<file path="config.mk">
export PLATFORM = ihp-sg13g2
export DESIGN_NAME = ex_mem_pipeline_ctrl
export DESIGN_NICKNAME = d
export VERILOG_FILES = /design/src/rtl/ex_mem_pipeline_ctrl.sv
export SDC_FILE = /design/constraint.sdc
export NUM_CORES = 1
export LEC_CHECK = 0
export BUFFER_PORTS_ARGS = -buffer_cell sg13g2_buf_2
export CAP_MARGIN = 20
export CORE_MARGIN = 20
export CORE_UTILIZATION = 50
export CTS_BUF_LIST = sg13g2_buf_4 sg13g2_buf_8
export DETAILED_ROUTE_END_ITERATION = 10
export GPL_TIMING_DRIVEN = 0
export HOLD_SLACK_MARGIN = 0.1
export PLACE_DENSITY = 0.78
export SYNTH_ARGS = -nofsm -noshare
export SYNTH_HDL_FRONTEND = slang
export SYNTH_SLANG_ARGS = --single-unit
</file>
<file path="constraint.sdc">
create_clock -name clk -period 1.2 [get_ports clk]
set_clock_uncertainty 0.05 [all_clocks]
set_input_delay 0.18 -clock clk [delete_from_list [all_inputs] [get_ports clk]]
set_output_delay 0.18 -clock clk [all_outputs]
set_load 0.05 [all_outputs]
</file>
<file path="src/rtl/ex_mem_pipeline_ctrl.sv">
`default_nettype none
// +------------------------------------------------------------------------+
// | Module      : ex_mem_pipeline_ctrl                                     |
// | Description : Pipeline stall/flush controller. Arbitrates memory wait  |
// |               stalls, branch flushes, load-use bubbles and external    |
// |               halt, and drives per-stage enables and bubble clears.    |
// | Revision    : 1.0 - initial release                                    |
// +------------------------------------------------------------------------+
module ex_mem_pipeline_ctrl #(
  parameter int MEM_TIMEOUT = 255
) (
  input  logic        clk,
  input  logic        rst_n,
  input  logic        load_use_hazard,
  input  logic        branch_taken_ex,
  input  logic        mem_req,
  input  logic        mem_ready,
  input  logic        halt_req,
  output logic        pc_enable,
  output logic        if_id_enable,
  output logic        id_ex_enable,
  output logic        ex_mem_enable,
  output logic        mem_wb_enable,
  output logic        if_id_clear,
  output logic        id_ex_clear,
  output logic        ex_mem_clear,
  output logic        mem_wb_clear,
  output logic [15:0] stall_cycles,
  output logic [7:0]  flush_count,
  output logic        mem_timeout
);

  localparam logic [1:0] ST_RUN      = 2'd0;
  localparam logic [1:0] ST_MEM_WAIT = 2'd1;
  localparam logic [1:0] ST_HALTED   = 2'd2;

  localparam logic [7:0] TIMEOUT_LIMIT = 8'(MEM_TIMEOUT);

  logic [1:0] r_state;
  logic [1:0] w_state_next;
  logic [7:0] r_wait_cnt;
  logic       w_mem_stall;
  logic       w_flush;

  // Memory stall: a fresh miss in RUN, or a still-outstanding access in MEM_WAIT
  always_comb begin
    w_mem_stall = 1'b0;
    if (r_state == ST_RUN)
      w_mem_stall = mem_req & ~mem_ready;
    else if (r_state == ST_MEM_WAIT)
      w_mem_stall = ~mem_ready;
  end

  // A branch flush only takes effect in an active state with no memory stall
  always_comb begin
    w_flush = rst_n & branch_taken_ex & ~w_mem_stall &
              ((r_state == ST_RUN) | (r_state == ST_MEM_WAIT));
  end

  // Stage enables and bubble clears, prioritised memory > branch > load-use
  always_comb begin
    pc_enable     = 1'b1;
    if_id_enable  = 1'b1;
    id_ex_enable  = 1'b1;
    ex_mem_enable = 1'b1;
    mem_wb_enable = 1'b1;
    if_id_clear   = 1'b0;
    id_ex_clear   = 1'b0;
    ex_mem_clear  = 1'b0;
    mem_wb_clear  = 1'b0;
    if (!rst_n) begin
      pc_enable     = 1'b0;
      if_id_enable  = 1'b0;
      id_ex_enable  = 1'b0;
      ex_mem_enable = 1'b0;
      mem_wb_enable = 1'b0;
      if_id_clear   = 1'b1;
      id_ex_clear   = 1'b1;
      ex_mem_clear  = 1'b1;
      mem_wb_clear  = 1'b1;
    end else if ((r_state == ST_RUN) || (r_state == ST_MEM_WAIT)) begin
      if (w_mem_stall) begin
        // Freeze everything upstream of MEM; retire a bubble into WB
        pc_enable     = 1'b0;
        if_id_enable  = 1'b0;
        id_ex_enable  = 1'b0;
        ex_mem_enable = 1'b0;
        mem_wb_clear  = 1'b1;
      end else if (branch_taken_ex) begin
        // Kill the two wrong-path instructions behind the branch
        if_id_clear = 1'b1;
        id_ex_clear = 1'b1;
      end else if (load_use_hazard) begin
        // Hold fetch/decode one cycle and inject a bubble into EX
        pc_enable    = 1'b0;
        if_id_enable = 1'b0;
        id_ex_clear  = 1'b1;
      end
    end else begin
      // HALTED (or unreachable encoding): whole pipeline frozen
      pc_enable     = 1'b0;
      if_id_enable  = 1'b0;
      id_ex_enable  = 1'b0;
      ex_mem_enable = 1'b0;
      mem_wb_enable = 1'b0;
    end
  end

  // Next-state selection; halt is only honoured from RUN
  always_comb begin
    w_state_next = ST_RUN;
    case (r_state)
      ST_RUN: begin
        if (w_mem_stall)   w_state_next = ST_MEM_WAIT;
        else if (halt_req) w_state_next = ST_HALTED;
        else               w_state_next = ST_RUN;
      end
      ST_MEM_WAIT: w_state_next = mem_ready ? ST_RUN : ST_MEM_WAIT;
      ST_HALTED:   w_state_next = halt_req ? ST_HALTED : ST_RUN;
      default:     w_state_next = ST_RUN;
    endcase
  end

  // State register
  always_ff @(posedge clk or negedge rst_n) begin
    if (!rst_n) r_state <= ST_RUN;
    else        r_state <= w_state_next;
  end

  // Memory wait counter and sticky timeout flag; counter parks at the limit
  always_ff @(posedge clk or negedge rst_n) begin
    if (!rst_n) begin
      r_wait_cnt  <= 8'd0;
      mem_timeout <= 1'b0;
    end else if ((r_state == ST_MEM_WAIT) && !mem_ready) begin
      if (r_wait_cnt != TIMEOUT_LIMIT) begin
        r_wait_cnt <= r_wait_cnt + 8'd1;
        if (r_wait_cnt == TIMEOUT_LIMIT - 8'd1)
          mem_timeout <= 1'b1;
      end
    end else begin
      r_wait_cnt <= 8'd0;
    end
  end

  // Saturating performance counters for frozen-PC cycles and branch flushes
  always_ff @(posedge clk or negedge rst_n) begin
    if (!rst_n) begin
      stall_cycles <= 16'd0;
      flush_count  <= 8'd0;
    end else begin
      if (!pc_enable && (stall_cycles != 16'hFFFF))
        stall_cycles <= stall_cycles + 16'd1;
      if (w_flush && (flush_count != 8'hFF))
        flush_count <= flush_count + 8'd1;
    end
  end

endmodule
`default_nettype wire

</file>
# Yosys cells after proc, flatten, opt, wreduce, memory -nomap -nowiden
# Index checks and enable logic that the tools add are counted.
[word_totals] ff_bits=35 input_bits=7 out_inout_bits=34 word_cells=61
[classes] n_addsub=3 eq_ne=7 n_mux=31 n_bitwise=7 reduce_logical=8
[op_table] operator="2-to-1 mux 1 bit" n=26
[op_table] operator="adder 16 x 1 -> 16 bit, second input constant" n=1
[op_table] operator="adder 8 x 1 -> 8 bit, second input constant" n=2
[op_table] operator="2-to-1 mux 8 bit" n=2
[op_table] operator="inequality test 16 bit, second input constant" n=1
[op_table] operator="inequality test 8 bit, second input constant" n=2
[op_table] operator="== test 8 bit, second input constant" n=1
[op_table] operator="case mux 2 bit (3 select lines)" n=1
[op_table] operator="bitwise AND 1 bit" n=4
[op_table] operator="2-to-1 mux 2 bit" n=2
[op_table] operator="logical AND 1 bit" n=3
[op_table] operator="AND reduction 3 bit" n=1
[op_table] operator="== test 2 x 1 -> 1 bit, second input constant" n=1
[op_table] operator="== test 2 bit, second input constant" n=1
[op_table] operator="logical NOT 1 bit" n=2
[op_table] operator="logical NOT 2 bit" n=1
[op_table] operator="inequality test 2 x 1 -> 1 bit, second input constant" n=1
[op_table] operator="inverter 1 bit" n=2
[op_table] operator="logical OR 1 bit" n=1
[op_table] operator="bitwise OR 1 bit" n=1

# Logic depth before layout (Yosys ltp)
# Gate-level depths: netlist of the first run.
[logic_depth] ltp_word=8 depth_mapped=6 ltp_nobuf=4

# Worst setup path after synthesis of the first run
# Ideal clock, no wire load.
[synth_timing] kind="reg-to-output" from="reg r_state[0]" to="out id_ex_clear" t_arrival_ps=1202 required_ps=970 path_slack_ps=-232 path_stages_with_launch=6 path_buffers=1 cell_sequence="dfrbpq_1 or2_1 buf_1 a21oi_1 nand2_1 nand3_1"
[synth_between] elab_chain_cells=6 word_cells_on_any_way=8 cone_classes="1 x eq/ne; 5 x mux; 2 x reduce/logical"
[synth_rtl] item="start, declared" line="39" source="logic [1:0] r_state;"
[synth_rtl] item="start signal, assigned" line="127" source="else r_state <= w_state_next;"
[synth_rtl] item="== test 2 x 1 -> 1 bit" line="50, 81"
[synth_rtl] item="2-to-1 mux 1 bit" line="50" source="else if (r_state == ST_MEM_WAIT)"
[synth_rtl] item="2-to-1 mux 1 bit" line="48" source="if (r_state == ST_RUN)"
[synth_rtl] item="2-to-1 mux 1 bit" line="82" source="if (w_mem_stall) begin"
[synth_rtl] item="2-to-1 mux 1 bit *" line="81" source="end else if ((r_state == ST_RUN) || (r_state == ST_MEM_WAIT)) begin"
[synth_rtl] item="2-to-1 mux 1 bit *" line="71" source="if (!rst_n) begin"
[synth_rtl] item="end, declared" line="25" source="output logic id_ex_clear,"
# Mark *: on every way between the ends. The rest lies on a longest branch, timed or not.

# Worst setup path after layout of the first run
[layout_timing] from="reg r_state[0]" to="out if_id_enable"
[layout_between] elab_chain_cells=6 word_cells_on_any_way=8 cone_classes="1 x eq/ne; 5 x mux; 2 x reduce/logical"
[layout_rtl] item="== test 2 x 1 -> 1 bit" line="50, 81"
[layout_rtl] item="2-to-1 mux 1 bit" line="50"
[layout_rtl] item="2-to-1 mux 1 bit" line="48"
[layout_rtl] item="2-to-1 mux 1 bit" line="82"
[layout_rtl] item="2-to-1 mux 1 bit *" line="81"
[layout_rtl] item="2-to-1 mux 1 bit *" line="71"
[layout_rtl] item="end, declared" line="20" source="output logic if_id_enable,"
# Marks and branches as above.

==> flow_summary_export.csv, run 1 <==
group,metric,value,unit
worst_setup_path,endpoint,"if_id_enable",
worst_setup_path,worstReg2RegStart,"r_state[0]",
floorplanning,nWellTaps,0,
yosys,synth.area.top_cells,"dfrbpq_1 (54%), mux2_1 (4.6%), nand2_1 (3.4%), and4_1 (3.2%), xor2_1 (3.2%)",
floorplanning,dieHeight,120,um
clocking,cts_htree_levels,3,
timing,post-route-min-period,1.29,ns
power_and_ir_drop,leakage,0.138,uW
run_status,violations,"negative setup slack",
floorplanning,die-area,0.0144,mm^2
worst_setup_path,worst_setup_path_start_kind,"register",
timing,setup_tns,-0.442,ns
timing,drv_slew,0,
worst_setup_path,path_class,"register to primary output",
route,vias_per_cell,5.79,
clocking,path_clk_slew,0.04,ns
layout,multi_input_area,0.00142,mm^2
layout,drive_above_1_share,33.5,%
timing,rsz0062_at_grt,"true",
timing,setup_viol,10,
clocking,cts_root_buf,"buf_4",
clocking,numCtsBuffers,9,
timing,relSlewSlack,90.8,%
yosys,synth.distinct_cells,28,
timing,tightest_slew,0.231,ns
worst_setup_path,worstPathRequired,0.97,ns
grt,grt_pass1_wl,9860,um
floorplanning,rows,20,
grt,grt_pass1_vias,1544,
timing,finalWorstSetupSlack,-0.0871,ns
yosys,synth_top_area_cell,"dfrbpq_1",
yosys,yosysWarningCount,1,
route,routed_wl,6640,um
min_path,hold_path_class,"input pin to register",
worst_setup_path,crit_path_end_kind,"primary output",
yosys,synthTopCellsByCount,"dfrbpq_1 (35), nand2_1 (15), inv_1 (14)",
grt,grtUsageTotal,6.47,%
clocking,clk_latency,0.23,ns
yosys,synth_top_area_share,53.8,%
floorplanning,core_area,0.00599,mm^2
grt,overflow,0,
worst_setup_path,crit_arrival,1.06,ns
route,antenna_left,0,
yosys,syn-num-nets,185,
worst_setup_path,r2r_slack,-0.04,ns
clocking,cts.path.max_buffers,2,
layout,seq_area,0.00173,mm^2
worst_setup_path,reg2regPathDepth,8,
floorplanning,pin_count,41,
yosys,syn-instance-count,178,
layout,finalInstanceArea,0.00444,mm^2
timing,fmaxAchievable,777,MHz
floorplanning,start_util,53.2,%
layout,fillerInstances,234,
placed_design,place_hpwl,4360,um
yosys,synth.ff_latch_count,35,
run_status,status,"finished with violations",
timing,whs,0.135,ns
placed_design,io_buffers,40,
yosys,syn_area,0.00318,mm^2
timing,hold_violations,0,
power_and_ir_drop,vdd_ir_drop_max,0.0114,V
yosys,yosysSeqAreaShare,53.8,%
worst_setup_path,startpoint,"r_state[0]",
route,route.detailed.drc,0,
route,wl_per_cell,24.7,um
clocking,cts_sinks,35,
yosys,synth.most_common_cell,"dfrbpq_1",
layout,area_growth,39.3,%
grt,grt_max_degree,9,
flow_run,maxCapViolations,0,
route,drt-initial-drc-count,73,
placed_design,routabilityCongestion,0.569,
layout,nets,271,
timing,fanout_violations,0,
worst_setup_path,path_max_fanout,3,
floorplanning,dieWidth,120,um
power_and_ir_drop,power_density,905,mW/mm^2
timing,period_share,107,%
placed_design,placed_area,0.00363,mm^2
clocking,tritoncts,"built",
layout,antennaDiodeCount,0,
route,vias,1558,
worst_setup_path,r2r_end,"stall_cycles[1]",
grt,antenna_found_initial,0,
yosys,synth_ff_type,"dfrbpq_1",
placed_design,dp_slack,-0.844,ns
yosys,avgSynthCellArea,17.9,um^2
route,dr.pass1.iters,4,
-- metal layers --
metal / track usage [%] / wire length [um] / up-vias
Metal2: 17.3 / 3790 / 705
Metal3: 9.58 / 2750 / 22
Metal5: 0 / 0 / -
Metal1: - / - / 831
Metal4: 0 / 98 / 0
-- final cells by class --
type / instances / share of cell area (%)
timing repair buffer: 76 / 21.5
sequential: 35 / 39.0
clock inverter: 7 / 0.859
multi-input combinational: 124 / 32.0
inverter: 14 / 1.72
clock buffer: 9 / 2.94
buffer: 4 / 1.92
-- cell usage in the layout, fill, tap and decap left out, types with 4 or more instances in the layout --
cell / synthesis / final
and4_1: 7 / 7
buf_8: 0 / 14
xnor2_1: 4 / 4
xor2_1: 7 / 7
nor3_1: 9 / 6
inv_1: 14 / 21
dfrbpq_2: 0 / 9
buf_2: 0 / 41
nand2_1: 15 / 14
dfrbpq_1: 35 / 26
mux2_1: 8 / 8
nand2b_1: 6 / 5
nor2_1: 7 / 7
nand3_1: 11 / 11
a21oi_1: 10 / 9
and2_1: 7 / 7
nor2b_1: 4 / 4
nor4_2: 1 / 4
buf_1: 4 / 17
a221oi_1: 6 / 6
buf_4: 1 / 11
-- metrics by stage --
stage          utilization, %  power [uW]  instances
3_5_place_dp             60.7        3210        227
6_report                 74.1        4010        269
4_1_cts                  68.5        3850        257
3_3_place_gp             59.6        3180        218
5_1_grt                  74.1        4180        269
2_1_floorplan               -        2860        178
-- worst min-delay path by stage --
stage / depth (start not counted) / endpoint / slack (ns) / start
2_1_floorplan: 1 / r_state[1] / 0.20 / mem_req
5_1_grt: 3 / r_state[0] / 0.13 / mem_ready
6_report: 3 / r_state[0] / 0.13 / mem_ready
3_3_place_gp: 1 / stall_cycles[9] / 0.22 / stall_cycles[9]
4_1_cts: 1 / stall_cycles[15] / 0.11 / rst_n
3_5_place_dp: 1 / stall_cycles[9] / 0.22 / stall_cycles[9]
-- timing repair --
| item | 4_1_cts | 5_1_grt |
|---|---|---|
| resized for setup | 26 | 30 |
| pin swaps | 5 | 17 |
| hold buffers | 2 | 1 |
| setup buffers | 19 | 15 |
| hold endpoints to repair | 1 | 2 |
| endpoints found under the setup margin | 32 | 26 |
-- state kept, by name, summed over array words and instances, names as in the netlist --
signal        cells
stall_cycles     16
flush_count       8
mem_timeout       1
r_state           2
r_wait_cnt        8
-- worst max-delay path, cell delays in order, from the launching register on --
cell      delay, ns
dfrbpq_1       0.18
or2_1          0.12
a221oi_1       0.13
buf_2          0.13
buf_8          0.08
buf_2          0.10
buf_8          0.10
-- cells by family after synthesis --
family	count (synthesis)	share of synthesized area, %
flip-flops	35	53.8
AND/OR/NAND/NOR	83	25.1
XOR/XNOR	11	5.01
multiplexers	8	4.56
AO/OA/AOI/OAI	22	7.69
buffers and inverters	19	3.76
-- report_power, final --
part           internal, uW  switching, uW  total, uW
Combinational           491            807       1300
Clock                   292            283        575
Sequential             1960            185       2140
Total                  2740           1280       4010
Note: power is estimated with default switching activity, not from simulation.
==> run 2: changes to the inputs <==
- CORE_UTILIZATION: 50 -> 42
- PLACE_DENSITY: 0.78 -> 0.67
==> run 2 against run 1 <==
Compared with the run above: the run still ends with negative setup slack unresolved; sequential share of layout area rose by 1.1 points; flip-flop and latch count did not move; via count fell by 0.96%; critical path type unchanged; largest cell class unchanged; largest power group unchanged; highest routed layer unchanged.
==> flow_summary_export.csv, run 2 (synthesis gave the netlist of run 1 again) <==
group,metric,value,unit
grt,antenna_found_initial,0,
clocking,cts_htree_levels,3,
placed_design,post-place-cells,227,
timing,post-route-min-period,1.26,ns
grt,use_metal4,0,%
worst_setup_path,path_max_fanout,4,
timing,finalWorstSetupSlack,-0.0643,ns
clocking,cts_root_buf,"buf_4",
worst_setup_path,slowest_stage,"a221oi_1",
power_and_ir_drop,pwr-share-comb,30.7,%
worst_setup_path,crit_family,"buffers and inverters",
route,vias,1543,
worst_setup_path,crit_path_end_kind,"primary output",
layout,area_growth,35.4,%
route,drt-initial-drc-count,69,
timing,fanout_violations,0,
grt,grt_pass1_wl,9680,um
route,dr.pass1.iters,4,
floorplanning,dieWidth,127,um
flow_run,maxCapViolations,0,
timing,setup_viol,15,
route,vias_per_cell,5.57,
placed_design,place_hpwl,4250,um
worst_setup_path,cp_cell_sequence,"or2_1 -> a221oi_1 -> buf_4 -> buf_8 -> buf_16",
timing,setup_tns,-0.472,ns
layout,final_common_cell,"buf_2",
layout,final_cell_mix,"buf_2 (36), buf_1 (34), dfrbpq_1 (26)",
worst_setup_path,path_class,"register to primary output",
power_and_ir_drop,p_sw_share,31.5,%
grt,busiest_layer,"Metal2",
layout,antennaDiodeCount,0,
floorplanning,nWellTaps,0,
placed_design,routabilityCongestion,0.522,
power_and_ir_drop,clock_power_share,15.0,%
timing,tightest_slew,0.248,ns
power_and_ir_drop,p_int,2700,uW
layout,layout_top_registers,"stall_cycles: 16 flops, flush_count: 8 flops, r_wait_cnt: 8 flops",
timing,period_share,105,%
clocking,tritoncts,"built",
grt,use_metal3,8.78,%
clocking,cts.path.max_buffers,2,
timing,relSlewSlack,90.1,%
timing,hold_violations,0,
route,route.detailed.drc,0,
grt,grt_pass1_vias,1599,
worst_setup_path,crit_arrival,1.03,ns
worst_setup_path,worst_setup_path_start_kind,"register",
placed_design,io_buffers,40,
power_and_ir_drop,power_frac_seq,54.3,%
worst_setup_path,worst-path-buf-inv,3,
run_status,violations,"negative setup slack",
clocking,clk_latency,0.23,ns
layout,largest_register_ffs,16,
worst_setup_path,max_stage_delay,0.20,ns
grt,overflow,0,
layout,regMostFlops,"stall_cycles",
power_and_ir_drop,power_density,916,mW/mm^2
route,routed_wl,6350,um
floorplanning,pin_count,41,
timing,drv_slew,0,
clocking,path_clk_slew,0.04,ns
layout,drive_above_1_share,27.8,%
floorplanning,die-area,0.0161,mm^2
clocking,cts_sinks,35,
route,wl_per_cell,22.9,um
min_path,hold_path_class,"input pin to register",
grt,use_metal2,13.8,%
worst_setup_path,r2r_slack,-0.04,ns
run_status,status,"finished with violations",
floorplanning,rows,22,
power_and_ir_drop,p_sw,1250,uW
layout,final_cell_count_no_fill,277,
placed_design,dp_slack,-0.771,ns
power_and_ir_drop,vdd_ir_drop_max,0.0294,V
timing,rsz0062_at_grt,"true",
route,antenna_left,0,
floorplanning,core_area,0.00722,mm^2
grt,grt_max_degree,9,
floorplanning,dieHeight,127,um
clocking,numCtsBuffers,9,
timing,fmaxAchievable,791,MHz
power_and_ir_drop,leakage,0.208,uW
layout,nets,279,
floorplanning,start_util,44.1,%
grt,grtUsageTotal,5.49,%
worst_setup_path,worstPathRequired,0.97,ns
## run 2: cell count changes in the layout (fill, tap and decap cells not counted), moves of 3 or more
cell    previous run  this run
buf_2             41        36
nor3_2             3         0
buf_8             14        10
buf_1             17        34
nor4_2             4         1
nor3_1             6         9
nor4_1             1         4
## run 2: per-layer routing
metal	wire length, um	part of all wire [%]
Metal2	3530	56
Metal3	2780	44
Metal4	39	0.61
Metal5	0	0
## run 2: worst min-delay path: stages
cell and delay [ns]:
buf_2 0.06, nor2_1 0.05, and2_1 0.08
## run 2: power by group through the flow
stage | sequential, uW | clock [uW] | combinational (uW)
floorplan | 2550 | 0 | 319
global placement | 2160 | 0 | 1020
detailed placement | 2170 | 0 | 1030
CTS | 2150 | 600 | 1130
global route | 2170 | 660 | 1290
finish | 2150 | 591 | 1210
## run 2: through the flow
step / util [%] / power [uW] / hold WS (ns) / cell area [um^2]
global placement: 49.4 / 3190 / 0.220 / 3570
finish: 59.7 / 3950 / 0.133 / 4310
detailed placement: 50.3 / 3200 / 0.224 / 3630
global route: 59.7 / 4110 / 0.118 / 4310
CTS: 58.9 / 3880 / 0.130 / 4250
floorplan: - / 2860 / 0.201 / 3200
## run 2: final timing paths
| path | startpoint | endpoint | depth (start not counted) |
|---|---|---|---|
| setup / recovery | r_state[0] | pc_enable | 5 |
| setup reg to reg | r_state[0] | stall_cycles[11] | 6 |
| max in group asynchronous | rst_n | stall_cycles[7] | 3 |
| min in group asynchronous | rst_n | flush_count[7] | 3 |
| hold / removal | mem_ready | r_state[0] | 3 |
| hold reg to reg | stall_cycles[8] | stall_cycles[8] | 1 |
## run 2: layout make-up
type | count | area [um^2]
fillers | 396 | 2910
flip-flops and latches | 35 | 1730
multi-input cells | 124 | 1370
repair buffers | 84 | 909
clock buffers | 9 | 131
inverters | 14 | 78.0
plain buffers | 4 | 52.6
clock inverters | 7 | 38.1
## run 2: what timing repair did
| action | CTS | global route |
|---|---|---|
| pin swaps | 8 | 4 |
| hold buffers | 3 | 0 |
| setup endpoints to repair | 33 | 28 |
| setup buffers | 28 | 12 |
| hold endpoints to repair | 3 | 0 |
| resized for setup | 34 | 1 |
==> run 3: changes to the inputs <==
- CORE_ASPECT_RATIO: not set -> 0.5
- CORE_UTILIZATION: 42 -> 23
- PLACE_DENSITY: 0.67 -> not set
==> run 3 against run 2 <==
Compared with the run above: the flow still finishes with violations (negative setup slack); count of clock-buffer cells in the layout did not move; clock power rose by 52%; flip-flop and latch count did not move; total power rose by 7.5%; largest power group unchanged; highest routed layer unchanged.
==> flow_summary_export.csv, run 3 (synthesis gave the netlist of run 1 again) <==
group,metric,value,unit
clocking,path_clk_slew,0.03,ns
timing,finalWorstSetupSlack,-0.0599,ns
route,route.detailed.drc,0,
layout,finalInstanceArea,0.00438,mm^2
placed_design,post-place-cells,226,
worst_setup_path,worstReg2RegStart,"stall_cycles[7]",
power_and_ir_drop,p_sw_share,30.2,%
placed_design,routabilityCongestion,0.453,
power_and_ir_drop,power_frac_seq,50.5,%
worst_setup_path,cp_cell_sequence,"nand3_1 -> nor4_2 -> buf_2 -> nand3b_1 -> mux2_1",
worst_setup_path,path_class,"register to register",
route,vias,1621,
timing,relSlewSlack,88.2,%
worst_setup_path,reg2regPathDepth,5,
grt,grt_pass1_wl,10800,um
timing,tightest_slew,0.295,ns
worst_setup_path,r2r_end,"stall_cycles[14]",
run_status,status,"finished with violations",
layout,layout_top_registers,"stall_cycles: 16 flops, flush_count: 8 flops, r_wait_cnt: 8 flops",
route,antenna_left,0,
layout,final_cell_mix,"buf_2 (38), buf_1 (26), dfrbpq_1 (26)",
clocking,numCtsBuffers,9,
clocking,tritoncts,"built",
min_path,hold_depth,3,
power_and_ir_drop,pwr-share-comb,28.3,%
route,drt-initial-drc-count,141,
floorplanning,start_util,24.2,%
layout,post-route-util,33.2,%
clocking,cts_htree_levels,3,
layout,antennaDiodeCount,0,
clocking,clk_latency,0.17,ns
timing,hold_violations,0,
clocking,cts_sinks,35,
placed_design,dp_slack,-1.04,ns
grt,overflow,0,
grt,grt_pass1_vias,1623,
floorplanning,die-area,0.0254,mm^2
run_status,violations,"negative setup slack",
min_path,min_from,"halt_req",
worst_setup_path,path_max_fanout,6,
route,routed_wl,6940,um
timing,rsz0062_at_grt,"true",
layout,final_common_cell,"buf_2",
worst_setup_path,worst_setup_path_start_kind,"register",
placed_design,io_buffers,40,
timing,period_share,105,%
timing,setup_tns,-0.414,ns
worst_setup_path,r2r_slack,-0.06,ns
floorplanning,dieHeight,123,um
route,wl_per_cell,25.8,um
power_and_ir_drop,leakage,0.581,uW
layout,final_cell_count_no_fill,269,
power_and_ir_drop,p_int,2960,uW
worst_setup_path,worstPathRequired,1.20,ns
floorplanning,dieWidth,206,um
floorplanning,core_area,0.0132,mm^2
layout,largest_register_ffs,16,
floorplanning,pin_count,41,
flow_run,maxCapViolations,0,
grt,grtUsageTotal,3.78,%
worst_setup_path,crit_arrival,1.26,ns
clocking,cts_root_buf,"buf_8",
layout,area_growth,37.5,%
timing,setup_viol,14,
route,vias_per_cell,6.03,
route,dr.pass1.iters,4,
power_and_ir_drop,power_density,969,mW/mm^2
layout,regMostFlops,"stall_cycles",
min_path,whs_endpoint,"r_state[1]",
grt,grt_max_degree,9,
worst_setup_path,max_stage_delay,0.26,ns
floorplanning,nWellTaps,0,
floorplanning,rows,21,
layout,nets,271,
power_and_ir_drop,clock_power_share,21.2,%
timing,fmaxAchievable,794,MHz
timing,fanout_violations,0,
worst_setup_path,slowest_stage,"nand3_1",
placed_design,placed_area,0.00363,mm^2
power_and_ir_drop,vdd_ir_drop_max,0.00780,V
timing,post-route-min-period,1.26,ns
timing,drv_slew,0,
grt,antenna_found_initial,0,
worst_setup_path,crit_path_end_kind,"register",
layout,drive_above_1_share,29.4,%
min_path,hold_path_class,"input pin to register",
placed_design,place_hpwl,4810,um
clocking,cts.path.max_buffers,2,
power_and_ir_drop,p_sw,1280,uW
## run 3: cell count changes in the layout (fill, tap and decap cells not counted), sizes merged
cell,delta
buf,-6
dlygate4sd3,-2
## run 3: area by class of cell
cell class,count,area [um^2]
fillers,845,8800
flip-flops and latches,35,1730
multi-input cells,124,1390
repair buffers,76,880
clock buffers,9,212
inverters,14,76.2
plain buffers,4,52.6
clock inverters,7,38.1
## run 3: power groups by stage
stage               logic [uW]  registers, uW  clock network, uW
global route              1270           2170                968
floorplan                  319           2550                  0
finish                    1200           2140                898
detailed placement        1040           2170                  0
global placement          1020           2150                  0
CTS                       1130           2160                921
## run 3: critical path: cells and delay by family, from the launching register on
kind / cells / cell delay (ns)
buffers and inverters: 1 / 0.15
DFF: 1 / 0.20
muxes: 1 / 0.15
and+or+nand+nor: 3 / 0.59
## run 3: through the flow
step / hold slack (ns) / power, uW
finish: 0.111 / 4240
detailed placement: 0.224 / 3210
CTS: 0.104 / 4210
global placement: 0.219 / 3170
floorplan: 0.201 / 2860
global route: 0.107 / 4410
## run 3: how the worst max path moves through the flow
stage,to,cells past startpoint,start
after floorplan,stall_cycles[13],4,stall_cycles[1]
after global placement,pc_enable,6,rst_n
after detailed placement,pc_enable,10,rst_n
after CTS,pc_enable,6,r_state[0]
after global routing,pc_enable,6,r_state[0]
final,stall_cycles[14],5,stall_cycles[7]
## run 3: per-layer routing
layer | up-vias | GRT usage [%] | wire length, um
Metal5 | - | 0 | 0
Metal4 | 0 | 0.192 | 273
Metal3 | 50 | 4.43 | 2270
Metal2 | 739 | 11.3 | 4400
Metal1 | 832 | - | -
## run 3: timing repair
action,CTS,global route
hold buffers,1,0
pin swaps,5,6
setup endpoints to repair,32,25
endpoints found under the hold margin,1,0
setup buffers,20,13
gates resized for setup,31,5
